--- config.mk ---
export PLATFORM = asap7
export DESIGN_NAME = vdma_frame_buf_ctrl
export DESIGN_NICKNAME = d
export VERILOG_FILES = /design/src/rtl/vdma_frame_pkg.sv /design/src/rtl/vsync_edge_sync.sv /design/src/rtl/vdma_frame_buf_ctrl.sv
export SDC_FILE = /design/constraint.sdc
export NUM_CORES = 1
export LEC_CHECK = 0
export BUFFER_PORTS_ARGS = -buffer_cell BUFx3_ASAP7_75t_R
export CELL_PAD_IN_SITES_DETAIL_PLACEMENT = 1
export CELL_PAD_IN_SITES_GLOBAL_PLACEMENT = 1
export CORE_MARGIN = 1
export CORE_UTILIZATION = 36
export CORNER = BC
export CTS_CLUSTER_SIZE = 10
export DETAILED_ROUTE_END_ITERATION = 16
export PLACE_DENSITY_LB_ADDON = 0.1
export RECOVER_POWER = 50
export SYNTH_ARGS = -nofsm -noshare
export SYNTH_HDL_FRONTEND = slang
export SYNTH_SLANG_ARGS = --single-unit
--- constraint.sdc ---
# times in ps, capacitances in fF
create_clock -name axi_aclk -period 182 [get_ports axi_aclk]
set_input_delay 27.3 -clock axi_aclk [delete_from_list [all_inputs] [get_ports axi_aclk]]
set_output_delay 27.3 -clock axi_aclk [all_outputs]
set_load 1 [all_outputs]
--- src/rtl/vdma_frame_pkg.sv ---
// Shared definitions for the VDMA frame-buffer rotation controllers.
//   A_FRAME_ADDR_STEP_LINE / _ONCE : DDR distance between 1080p frame buffers
//   buf_idx_t                      : 2-bit frame-buffer index
//   next_wr_idx()                  : next write buffer, skipping the read buffer
package vdma_frame_pkg;

    localparam int unsigned A_FRAME_ADDR_STEP_LINE = 256*8*1080;
    localparam int unsigned A_FRAME_ADDR_STEP_ONCE = 180*8*1080;

    typedef logic [1:0] buf_idx_t;

    // Step to the next buffer. If that buffer is being read, step one more.
    // With at least 3 buffers the result differs from both rd and wr.
    function automatic buf_idx_t next_wr_idx(buf_idx_t wr, buf_idx_t rd, int unsigned num_buf);
        int unsigned n;
        n = (32'(wr) + 32'd1) % num_buf;
        if (n == 32'(rd))
            n = (32'(wr) + 32'd2) % num_buf;
        return buf_idx_t'(n);
    endfunction

endpackage

--- src/rtl/vsync_edge_sync.sv ---
// Synchronises an asynchronous vsync level into the clk_i domain.
// It emits a one-cycle pulse on each rising edge.
//   clk_i   : system clock
//   rst_i   : asynchronous active-high reset; all flops clear to 0
//   async_i : vsync level from the pixel-clock domain
//   start_o : 1-cycle pulse, high in the cycle after the 2nd sampling edge
module vsync_edge_sync (
    input  logic clk_i,
    input  logic rst_i,
    input  logic async_i,
    output logic start_o
);

    logic meta_q;
    logic sync_q;
    logic last_q;

    always_ff @(posedge clk_i or posedge rst_i) begin
        if (rst_i) begin
            meta_q <= 1'b0;
            sync_q <= 1'b0;
            last_q <= 1'b0;
        end else begin
            meta_q <= async_i;
            sync_q <= meta_q;
            last_q <= sync_q;
        end
    end

    // Because the flops reset to 0, a vsync held high across reset release
    // still yields exactly one pulse.
    assign start_o = sync_q & ~last_q;

endmodule

--- src/rtl/vdma_frame_buf_ctrl.sv ---
// Per-channel frame-buffer rotation controller.
// It rotates NUM_BUF (3..4) DDR frame buffers so that the reader always
// scans the most recently completed frame. The reader never scans the
// buffer that is currently being written.
//   axi_aclk, axi_reset    : clock, asynchronous active-high reset
//   enable                 : low freezes indices and suppresses status pulses
//   wr_vsync, rd_vsync     : asynchronous vsync levels of the writer and the reader
//   wr_baseaddr/rd_baseaddr: registered base addresses of the current buffers
//   wr_idx/rd_idx          : current buffer indices
//   frame_drop             : pulse, a completed frame was replaced before it was read
//   rd_repeat              : pulse, a read frame started with no new frame available
module vdma_frame_buf_ctrl
    import vdma_frame_pkg::*;
#(
    parameter int unsigned ASIZE      = 29,
    parameter int unsigned NUM_BUF    = 3,
    parameter int unsigned BASE_ADDR  = 0,
    parameter int unsigned FRAME_STEP = A_FRAME_ADDR_STEP_LINE
) (
    input  logic             axi_aclk,
    input  logic             axi_reset,
    input  logic             enable,
    input  logic             wr_vsync,
    input  logic             rd_vsync,
    output logic [ASIZE-1:0] wr_baseaddr,
    output logic [ASIZE-1:0] rd_baseaddr,
    output logic [1:0]       wr_idx,
    output logic [1:0]       rd_idx,
    output logic             frame_drop,
    output logic             rd_repeat
);

    // Buffer base address. The result wraps modulo 2^ASIZE.
    function automatic logic [ASIZE-1:0] buf_addr(buf_idx_t idx);
        logic [63:0] a;
        a = 64'(BASE_ADDR) + 64'(idx) * 64'(FRAME_STEP);
        return a[ASIZE-1:0];
    endfunction

    logic wr_start;
    logic rd_start;

    vsync_edge_sync u_wr_sync (
        .clk_i   (axi_aclk),
        .rst_i   (axi_reset),
        .async_i (wr_vsync),
        .start_o (wr_start)
    );

    vsync_edge_sync u_rd_sync (
        .clk_i   (axi_aclk),
        .rst_i   (axi_reset),
        .async_i (rd_vsync),
        .start_o (rd_start)
    );

    buf_idx_t         wr_idx_q, wr_idx_d;
    buf_idx_t         rd_idx_q, rd_idx_d;
    buf_idx_t         done_idx_q, done_idx_d;
    logic             done_valid_q, done_valid_d;
    logic             drop_q, drop_d;
    logic             repeat_q, repeat_d;
    logic             consumed;
    logic [ASIZE-1:0] wr_addr_q;
    logic [ASIZE-1:0] rd_addr_q;

    // The read side is resolved first. A simultaneous write then sees the
    // new rd_idx, and it sees done_valid as it is after any consumption.
    always_comb begin
        wr_idx_d     = wr_idx_q;
        rd_idx_d     = rd_idx_q;
        done_idx_d   = done_idx_q;
        done_valid_d = done_valid_q;
        drop_d       = 1'b0;
        repeat_d     = 1'b0;
        consumed     = 1'b0;
        if (enable) begin
            if (rd_start) begin
                if (done_valid_q) begin
                    rd_idx_d     = done_idx_q;
                    done_valid_d = 1'b0;
                    consumed     = 1'b1;
                end else begin
                    repeat_d = 1'b1;
                end
            end
            if (wr_start) begin
                drop_d       = done_valid_q & ~consumed;
                done_idx_d   = wr_idx_q;
                done_valid_d = 1'b1;
                wr_idx_d     = next_wr_idx(wr_idx_q, rd_idx_d, NUM_BUF);
            end
        end
    end

    always_ff @(posedge axi_aclk or posedge axi_reset) begin
        if (axi_reset) begin
            wr_idx_q     <= buf_idx_t'(0);
            rd_idx_q     <= buf_idx_t'(NUM_BUF - 1);
            done_idx_q   <= buf_idx_t'(0);
            done_valid_q <= 1'b0;
            drop_q       <= 1'b0;
            repeat_q     <= 1'b0;
            wr_addr_q    <= buf_addr(buf_idx_t'(0));
            rd_addr_q    <= buf_addr(buf_idx_t'(NUM_BUF - 1));
        end else begin
            wr_idx_q     <= wr_idx_d;
            rd_idx_q     <= rd_idx_d;
            done_idx_q   <= done_idx_d;
            done_valid_q <= done_valid_d;
            drop_q       <= drop_d;
            repeat_q     <= repeat_d;
            // Addresses follow the index registers one cycle later.
            wr_addr_q    <= buf_addr(wr_idx_q);
            rd_addr_q    <= buf_addr(rd_idx_q);
        end
    end

    assign wr_idx      = wr_idx_q;
    assign rd_idx      = rd_idx_q;
    assign wr_baseaddr = wr_addr_q;
    assign rd_baseaddr = rd_addr_q;
    assign frame_drop  = drop_q;
    assign rd_repeat   = repeat_q;

endmodule

==> results of run 1 <==
## power breakdown
| group | switching (mW) | total [mW] | internal [mW] |
|---|---|---|---|
| logic | 0.163 | 0.363 | 0.200 |
| registers | 0.0373 | 0.347 | 0.310 |
| clock network | 0.0692 | 0.0958 | 0.0266 |
| total | 0.269 | 0.806 | 0.537 |
## flip-flops by register name (all words and copies together), names as in the netlist, 2 cells and up
register     cells
rd_idx           2
rd_baseaddr      6
wr_baseaddr      6
done_idx_q       2
wr_idx           2
## worst min-delay path by stage
stage | start | to | slack [ps] | cells past startpoint
final | axi_reset | rd_baseaddr[21] | 2 | 3
after global routing | axi_reset | rd_baseaddr[21] | 0.9 | 3
after detailed placement | wr_vsync | u_wr_sync.meta_q | 28 | 1
after CTS | axi_reset | rd_baseaddr[21] | 3 | 3
after floorplan | rd_vsync | u_rd_sync.meta_q | 17 | 0
after global placement | rd_vsync | u_rd_sync.meta_q | 28 | 1
## critical path: cells and delay by family (launching register included)
| family | cells | cell delay, ps |
|---|---|---|
| buffers and inverters | 1 | 10 |
| flip-flops | 1 | 60 |
| AO/OA/AOI/OAI | 3 | 70 |
| AND/OR/NAND/NOR | 1 | 34 |
## cell families (layout without fill, tap and decap cells)
| group | Yosys count | in the layout | synth area share [%] |
|---|---|---|---|
| AO/OA/AOI/OAI | 15 | 15 | 8.75 |
| XOR/XNOR | 2 | 2 | 1.67 |
| buffers and inverters | 79 | 70 | 26.6 |
| flip-flops | 27 | 27 | 53.4 |
| other | 2 | 71 | 0.456 |
| AND/OR/NAND/NOR | 19 | 19 | 9.13 |
## stage by stage
stage               std cells  cell area (µm²)
detailed placement        245             22.6
global placement          245             22.6
CTS                       254             23.3
finish                    256             23.4
floorplan                 213             22.2
global route              256             23.4
## per-layer routing
metal | track usage, % | vias to the layer above | wire length [µm]
M1 | - | 432 | -
M2 | 9.81 | 605 | 115
M3 | 9.48 | 97 | 156
M4 | 1.78 | 41 | 29
M5 | 3.13 | 0 | 30
M6 | 0 | 0 | 0
M7 | 0 | - | 0
## layout make-up
class	count	area, µm²	area share (%)
clock inverter	1	0.0875	0.374
inverter	28	1.28	5.49
multi-input combinational	36	3.75	16.0
tap	52	1.52	6.49
tie	71	3.11	13.3
timing repair buffer	38	3.18	13.6
sequential	27	10.2	43.8
clock buffer	3	0.219	0.936
## placed cells by master (no fill, tap or decap)
cell / count
INVx1: 26
AO21x1: 4
TIELOx1: 44
XOR2x2: 2
BUFx3: 28
OR2x4: 1
OA211x2: 1
AO33x2: 1
AO221x2: 1
OR5x1: 2
OR3x1: 1
AND3x1: 4
DFFASRHQNx1: 27
AND2x2: 3
TIEHIx1: 27
NAND2x1: 6
AOI22x1: 1
BUFx2: 13
INVx2: 1
AOI21x1: 1
NOR2x1: 2
INVx4: 2
OAI21x1: 2
OA21x2: 4
## what timing repair did
| item | in CTS | in global routing |
|---|---|---|
| endpoints found under the hold margin | 8 | 0 |
| endpoints found under the setup margin | 0 | 1 |
| setup buffers | 0 | 2 |
| hold buffers | 5 | 0 |
==> reports/metrics.yaml, run 1 <==
status: "finished clean"
initial_utilization_pct: 37.7
dieWidth_um: 9.30
clockBufferDepth: 2
r2r_cells: 5
slew_headroom_pct: 83.6
synth_top_area_cell: "DFFASRHQNx1"
ys_warn_count: 1
track_usage_pct: 4.91
cts_made_buffers: 3
cp_max_fo: 7
nets: 210
crit_end: "wr_idx[1]"
finalHoldViolations: 0
root_buffer: "BUFx2"
reg2reg_from: "u_rd_sync.sync_q"
place_congestion: 0.488
wl_um: 332
grt_setup_unrepaired: "false"
syn_to_final_growth_pct: 21.9
start_kind: "flip-flop"
rows: 26
ys_types: 25
layout-drive-gt1-share_pct: 27.9
synth_area_leaders: "DFFASRHQNx1 53%, BUFx2 19%, INVx1 5.7%, NAND2x1 2.7%, OA21x2 2.1%"
powerDensity_nw_per_um2: 34500
synthFlopType: "DFFASRHQNx1"
drtIter0Drc: 20
r2r-end: "wr_idx[1]"
tns_ps: 0
clkLatencyLatePin_ps: 39
clock_sinks: 27
synth.most_common_cell: "BUFx2"
syn_area_um2: 19.2
synth_commonest_cells: "49 x BUFx2, 27 x DFFASRHQNx1, 25 x INVx1"
setup_ws_ps: 8.68
path_class: "reg2reg"
critPathSlowestCell: "DFFASRHQNx1"
synth_async_sr_flop_share_pct: 100
fmax_mhz: 5770
grt_pass1_wl_um: 542
critPathRequiredTime_ps: 223
finalMaxSlewViolations: 0
hpwl_um: 283
min_period_over_period_pct: 95.2
fin_worst_skew_ps: 5.21
dieHeight_um: 9.30
dp_slack_ps: 10.3
path_clk_slew_ps: 36
synthCells: 144
maxCapViolations: 0
ff2ff_setup_slack_ps: 9
worst_path_largest_cell_delay_ps: 60
fin_hold_ws_ps: 2.23
num_antenna_cells: 0
numPortBuffers: 24
io_pins: 69
drcViolationCount: 0
core_um2: 50.8
tritoncts: "done"
dr_total_vias: 1175
synth_top_area_share_pct: 53.4
endpoint_kind: "flip-flop"
ys_ff_latch: 27
post-route-util_pct: 46.0
htreeDepth: 1
cts_resized: 0
grt_pass1_vias: 1149
post-route-min-period_ps: 173
ir_worst_vdd_mv: 5.64
syn_avg_cell_area_um2: 0.133
tightest_slew_ps: 52.5
antenna_left: 0
routedWlPerCell_um: 1.30
setup_viol: 0
p_leak_nw: 9.36
fill_cells: 365
grt_max_degree: 17
worstPathArrival_ps: 214
path_cells: "INVx4 > AND3x1 > OAI21x1 > AO33x2 > AO221x2"
drt-vias-per-instance: 4.59
crit_start: "u_rd_sync.sync_q"
grt_overflow: 0
total_power_mw: 0.806
first_pass_iters: 3
dieArea_um2: 86.4
yosysSeqAreaShare_pct: 53.4
hold_path.class: "in2async"
No activity file was read; power rests on OpenSTA's default activity.
==> run 2, diff against run 1 <==
--- a/config.mk
+++ b/config.mk
@@ -5,14 +5,14 @@
 export SDC_FILE = /design/constraint.sdc
 export NUM_CORES = 1
 export LEC_CHECK = 0
-export BUFFER_PORTS_ARGS = -buffer_cell BUFx3_ASAP7_75t_R
 export CELL_PAD_IN_SITES_DETAIL_PLACEMENT = 1
 export CELL_PAD_IN_SITES_GLOBAL_PLACEMENT = 1
 export CORE_MARGIN = 1
-export CORE_UTILIZATION = 36
+export CORE_UTILIZATION = 46
 export CORNER = BC
 export CTS_CLUSTER_SIZE = 10
 export DETAILED_ROUTE_END_ITERATION = 16
+export DONT_BUFFER_PORTS = 1
 export PLACE_DENSITY_LB_ADDON = 0.1
 export RECOVER_POWER = 50
 export SYNTH_ARGS = -nofsm -noshare
==> run 2 against run 1 <==
Net effect:
- critical path depth did not move
- power down 14%
- hold slack improved by 4.0 ps
- first-iteration DRC count decreased by 95%
- final area down 8.7%
- register-to-register slack better by 5 ps
- global-route usage grew 0.90 points
- routed wire length stayed put
- non-clock buffer count is 21 lower
- die area down 17%
- critical endpoint unchanged
- largest power group is now registers
==> reports/metrics.yaml, run 2 (synthesis results as in run 1) <==
status: "finished clean"
dp_slack_ps: 16.4
clkPwrFrac_pct: 13.2
intPower_mw: 0.454
drtIter0Drc: 1
clockBufferDepth: 2
setup_viol: 0
critPathRequiredTime_ps: 219
post-cts-setup-buffer-count: 0
dieHeight_um: 8.46
antenna_left: 0
path_class: "reg2reg"
hpwl_um: 277
first_pass_iters: 3
tns_ps: 0
syn_to_final_growth_pct: 11.3
min_period_over_period_pct: 92.6
cts_resized: 0
io_pins: 69
wl_um: 332
cp_top_family: "compound AO/OA/AOI/OAI gates"
dieArea_um2: 71.5
final_common_cell: "TIELOx1"
drcViolationCount: 0
place_inst: 216
cts_hold_buf: 8
grt_max_degree: 15
routedWlPerCell_um: 1.45
cts_made_buffers: 3
htreeDepth: 1
final_cell_mix: "44 x TIELOx1, 27 x DFFASRHQNx1, 27 x TIEHIx1"
dieWidth_um: 8.46
finalMaxSlewViolations: 0
clkLatencyLatePin_ps: 37
m2_length_um: 96
p_switching_mw: 0.242
track_usage_pct: 5.81
m3_length_um: 159
fin_worst_skew_ps: 3.25
dr_total_vias: 1095
slew_headroom_pct: 70.4
drt-vias-per-instance: 4.78
switching_share_pct: 34.7
grt_pass1_wl_um: 505
grt_overflow: 0
nets: 189
root_buffer: "BUFx2"
setup_ws_ps: 13.4
num_antenna_cells: 0
layout-drive-gt1-share_pct: 19.7
highest_layer: "M5"
sequentialPowerShare_pct: 50.6
combPwrFrac_pct: 36.2
total_power_mw: 0.696
core_um2: 39.9
worstPathArrival_ps: 205
path_cells: "INVx4 > AND3x1 > OAI21x1 > AO33x2 > AO221x2"
grt_setup_unrepaired: "false"
endpoint_kind: "flip-flop"
grt_pass1_vias: 1118
instances_no_fill: 229
wl_m4_um: 42
cp_max_fo: 5
worst_path_largest_cell_delay_ps: 59
fill_cells: 313
post_dp_cell_area_um2: 20.4
powerDensity_nw_per_um2: 32600
fin_hold_ws_ps: 6.22
post-route-util_pct: 53.5
tightest_slew_ps: 94.7
fin_area_um2: 21.3
ir_worst_vdd_mv: 7.96
worst-path-buf-inv: 1
fmax_mhz: 5930
initial_utilization_pct: 48.0
numPortBuffers: 0
path_clk_slew_ps: 30
tritoncts: "done"
finalHoldViolations: 0
post-route-min-period_ps: 169
maxCapViolations: 0
place_congestion: 0.485
critPathSlowestCell: "DFFASRHQNx1"
start_kind: "flip-flop"
hold_path.class: "in2async"
rows: 23
p_leak_nw: 7.74
clock_sinks: 27
[run 2: cell types whose count changed in the layout (fill, tap and decap cells not counted)]
cell   delta
BUFx3    -21
BUFx2     +1
INVx4     -1
[run 2: final timing paths]
kind / start / to / slack, ps / depth (start not counted)
min: axi_reset / rd_baseaddr[21] / 6 / 2
min reg2reg: u_wr_sync.meta_q / u_wr_sync.sync_q / 32 / 1
max: u_rd_sync.sync_q / wr_idx[1] / 13 / 5
max reg2reg: u_rd_sync.sync_q / wr_idx[1] / 13 / 5
min in group axi_aclk: wr_vsync / u_wr_sync.meta_q / 10 / 3
max in group asynchronous: axi_reset / u_rd_sync.meta_q / 110 / 3
[run 2: layout make-up]
type	count	area (µm²)	share of cell area (%)
Clock buffer	4	0.292	1.37
Timing Repair Buffer	17	1.34	6.28
Multi-Input combinational cell	36	3.75	17.6
Tap cell	46	1.34	6.28
Tie cell	71	3.11	14.5
Inverter	28	1.28	6.01
Sequential cell	27	10.2	48.0
[run 2: metal layers]
| metal | global-route usage, % | up-vias |
|---|---|---|
| M4 | 2.88 | 43 |
| M7 | 0 | - |
| M5 | 3.53 | 0 |
| M2 | 10.1 | 563 |
| M6 | 0 | 0 |
| M1 | - | 390 |
| M3 | 12.2 | 99 |
[run 2: power groups by stage]
| stage | Clock (mW) | Sequential (mW) | Combinational [mW] |
|---|---|---|---|
| 6_report | 0.0916 | 0.352 | 0.252 |
| 3_5_place_dp | 0 | 0.361 | 0.250 |
| 3_3_place_gp | 0 | 0.359 | 0.246 |
| 5_1_grt | 0.0992 | 0.358 | 0.268 |
| 4_1_cts | 0.0940 | 0.354 | 0.255 |
| 2_1_floorplan | 0 | 0.347 | 0.252 |
==> run 3, diff against run 2 <==
--- a/config.mk
+++ b/config.mk
@@ -5,16 +5,17 @@
 export SDC_FILE = /design/constraint.sdc
 export NUM_CORES = 1
 export LEC_CHECK = 0
+export BUFFER_PORTS_ARGS = -buffer_cell BUFx3_ASAP7_75t_R
 export CELL_PAD_IN_SITES_DETAIL_PLACEMENT = 1
 export CELL_PAD_IN_SITES_GLOBAL_PLACEMENT = 1
 export CORE_MARGIN = 1
-export CORE_UTILIZATION = 46
+export CORE_UTILIZATION = 36
 export CORNER = BC
 export CTS_CLUSTER_SIZE = 10
 export DETAILED_ROUTE_END_ITERATION = 16
-export DONT_BUFFER_PORTS = 1
 export PLACE_DENSITY_LB_ADDON = 0.1
 export RECOVER_POWER = 50
+export SKIP_CTS_REPAIR_TIMING = 1
 export SYNTH_ARGS = -nofsm -noshare
 export SYNTH_HDL_FRONTEND = slang
 export SYNTH_SLANG_ARGS = --single-unit
==> run 3 against run 2 <==
Net effect:
- sequential share of layout area decreased by 3.8 points
- clock skew is 0.56 ps higher
- fmax fell by 3.3%
- sequential cell count stayed put
- clock power is 4.0% higher
- final area up 8.7%
- sequential power about the same
- global-route usage shrank 1.0 points
- clock-buffer cell count down 1
- first-iteration DRC count rose to 16 times the previous value
- highest routed layer unchanged
==> reports/metrics.yaml, run 3 (synthesis results as in run 1) <==
numPortBuffers: 24
fin_hold_ws_ps: 4.70
start_kind: "flip-flop"
dp_slack_ps: 10.3
setup_ws_ps: 7.79
powerDensity_nw_per_um2: 34300
path_clk_slew_ps: 34
rows: 26
clock_sinks: 27
dieHeight_um: 9.30
slew_headroom_pct: 83.7
post_dp_cell_area_um2: 22.6
final_cell_mix: "44 x TIELOx1, 27 x DFFASRHQNx1, 27 x TIEHIx1"
tritoncts: "done"
drtIter0Drc: 16
instances_no_fill: 254
antenna_left: 0
nets: 208
path_class: "reg2out"
ir_worst_vdd_mv: 6.12
post-route-util_pct: 45.7
tns_ps: 0
post-route-min-period_ps: 174
maxCapViolations: 0
fmax_mhz: 5740
layout-drive-gt1-share_pct: 27.2
dieWidth_um: 9.30
grt_overflow: 0
r2r_cells: 5
initial_utilization_pct: 37.7
wl_um: 330
fin_area_um2: 23.2
grt_pass1_wl_um: 526
root_buffer: "BUFx2"
clockBufferDepth: 2
htreeDepth: 1
io_pins: 69
critPathRequiredTime_ps: 155
core_um2: 50.8
dr_total_vias: 1160
m2_length_um: 115
min_period_over_period_pct: 95.7
crit_start: "rd_idx[1]"
highest_layer: "M5"
drt-vias-per-instance: 4.57
endpoint_kind: "primary output"
finalMaxSlewViolations: 0
status: "finished clean"
worstPathArrival_ps: 147
tightest_slew_ps: 52.3
track_usage_pct: 4.79
reg2reg_from: "u_rd_sync.sync_q"
num_antenna_cells: 0
r2r-end: "wr_idx[1]"
total_power_mw: 0.796
hpwl_um: 283
fin_worst_skew_ps: 3.81
ff2ff_setup_slack_ps: 8
crit_end: "rd_idx[1]"
finalHoldViolations: 0
final_common_cell: "TIELOx1"
grt_max_degree: 17
drcViolationCount: 0
cp_max_fo: 6
routedWlPerCell_um: 1.30
setup_viol: 0
clkLatencyLatePin_ps: 38
hold_path.class: "in2async"
syn_to_final_growth_pct: 21.0
dieArea_um2: 86.4
m3_length_um: 155
cts_made_buffers: 3
grt_pass1_vias: 1106
place_inst: 245
wl_m4_um: 28
p_leak_nw: 9.24
first_pass_iters: 3
place_congestion: 0.488
-- run 3: changes by cell type in the layout (fill, tap and decap cells not counted) --
cell / before / now
INVx4: 1 / 2
BUFx3: 7 / 26
BUFx2: 14 / 13
-- run 3: per-layer routing --
layer,GRT usage (%),up-vias
M1,-,428
M2,9.69,598
M3,9.01,93
M4,1.83,41
M5,3.13,0
M6,0,0
M7,0,-
-- run 3: worst min-delay path by stage --
stage                                  end  slack [ps]
after floorplan           u_rd_sync.meta_q          17
after global placement    u_rd_sync.meta_q          28
after detailed placement  u_wr_sync.meta_q          28
after CTS                 u_wr_sync.meta_q         -17
after global routing       rd_baseaddr[21]           3
final                      rd_baseaddr[21]           5
-- run 3: area by class of cell --
| type | instances | area [µm²] |
|---|---|---|
| well taps | 52 | 1.52 |
| clock inverters | 1 | 0.0875 |
| tie cells | 71 | 3.11 |
| multi-input cells | 36 | 3.75 |
| flip-flops and latches | 27 | 10.2 |
| repair buffers | 36 | 3.00 |
| fillers | 365 | 27.6 |
| inverters | 28 | 1.28 |
| clock buffers | 3 | 0.219 |
-- run 3: power by group --
group	total (mW)	internal, mW	leakage, nW	switching (mW)
logic	0.349	0.192	5.84	0.157
clock network	0.0953	0.0266	0.196	0.0686
registers	0.352	0.310	3.20	0.0415
total	0.796	0.529	9.24	0.267
-- run 3: critical path: stages, from the launching register on --
cell         delay (ps)
DFFASRHQNx1          65
INVx1                25
BUFx3                18
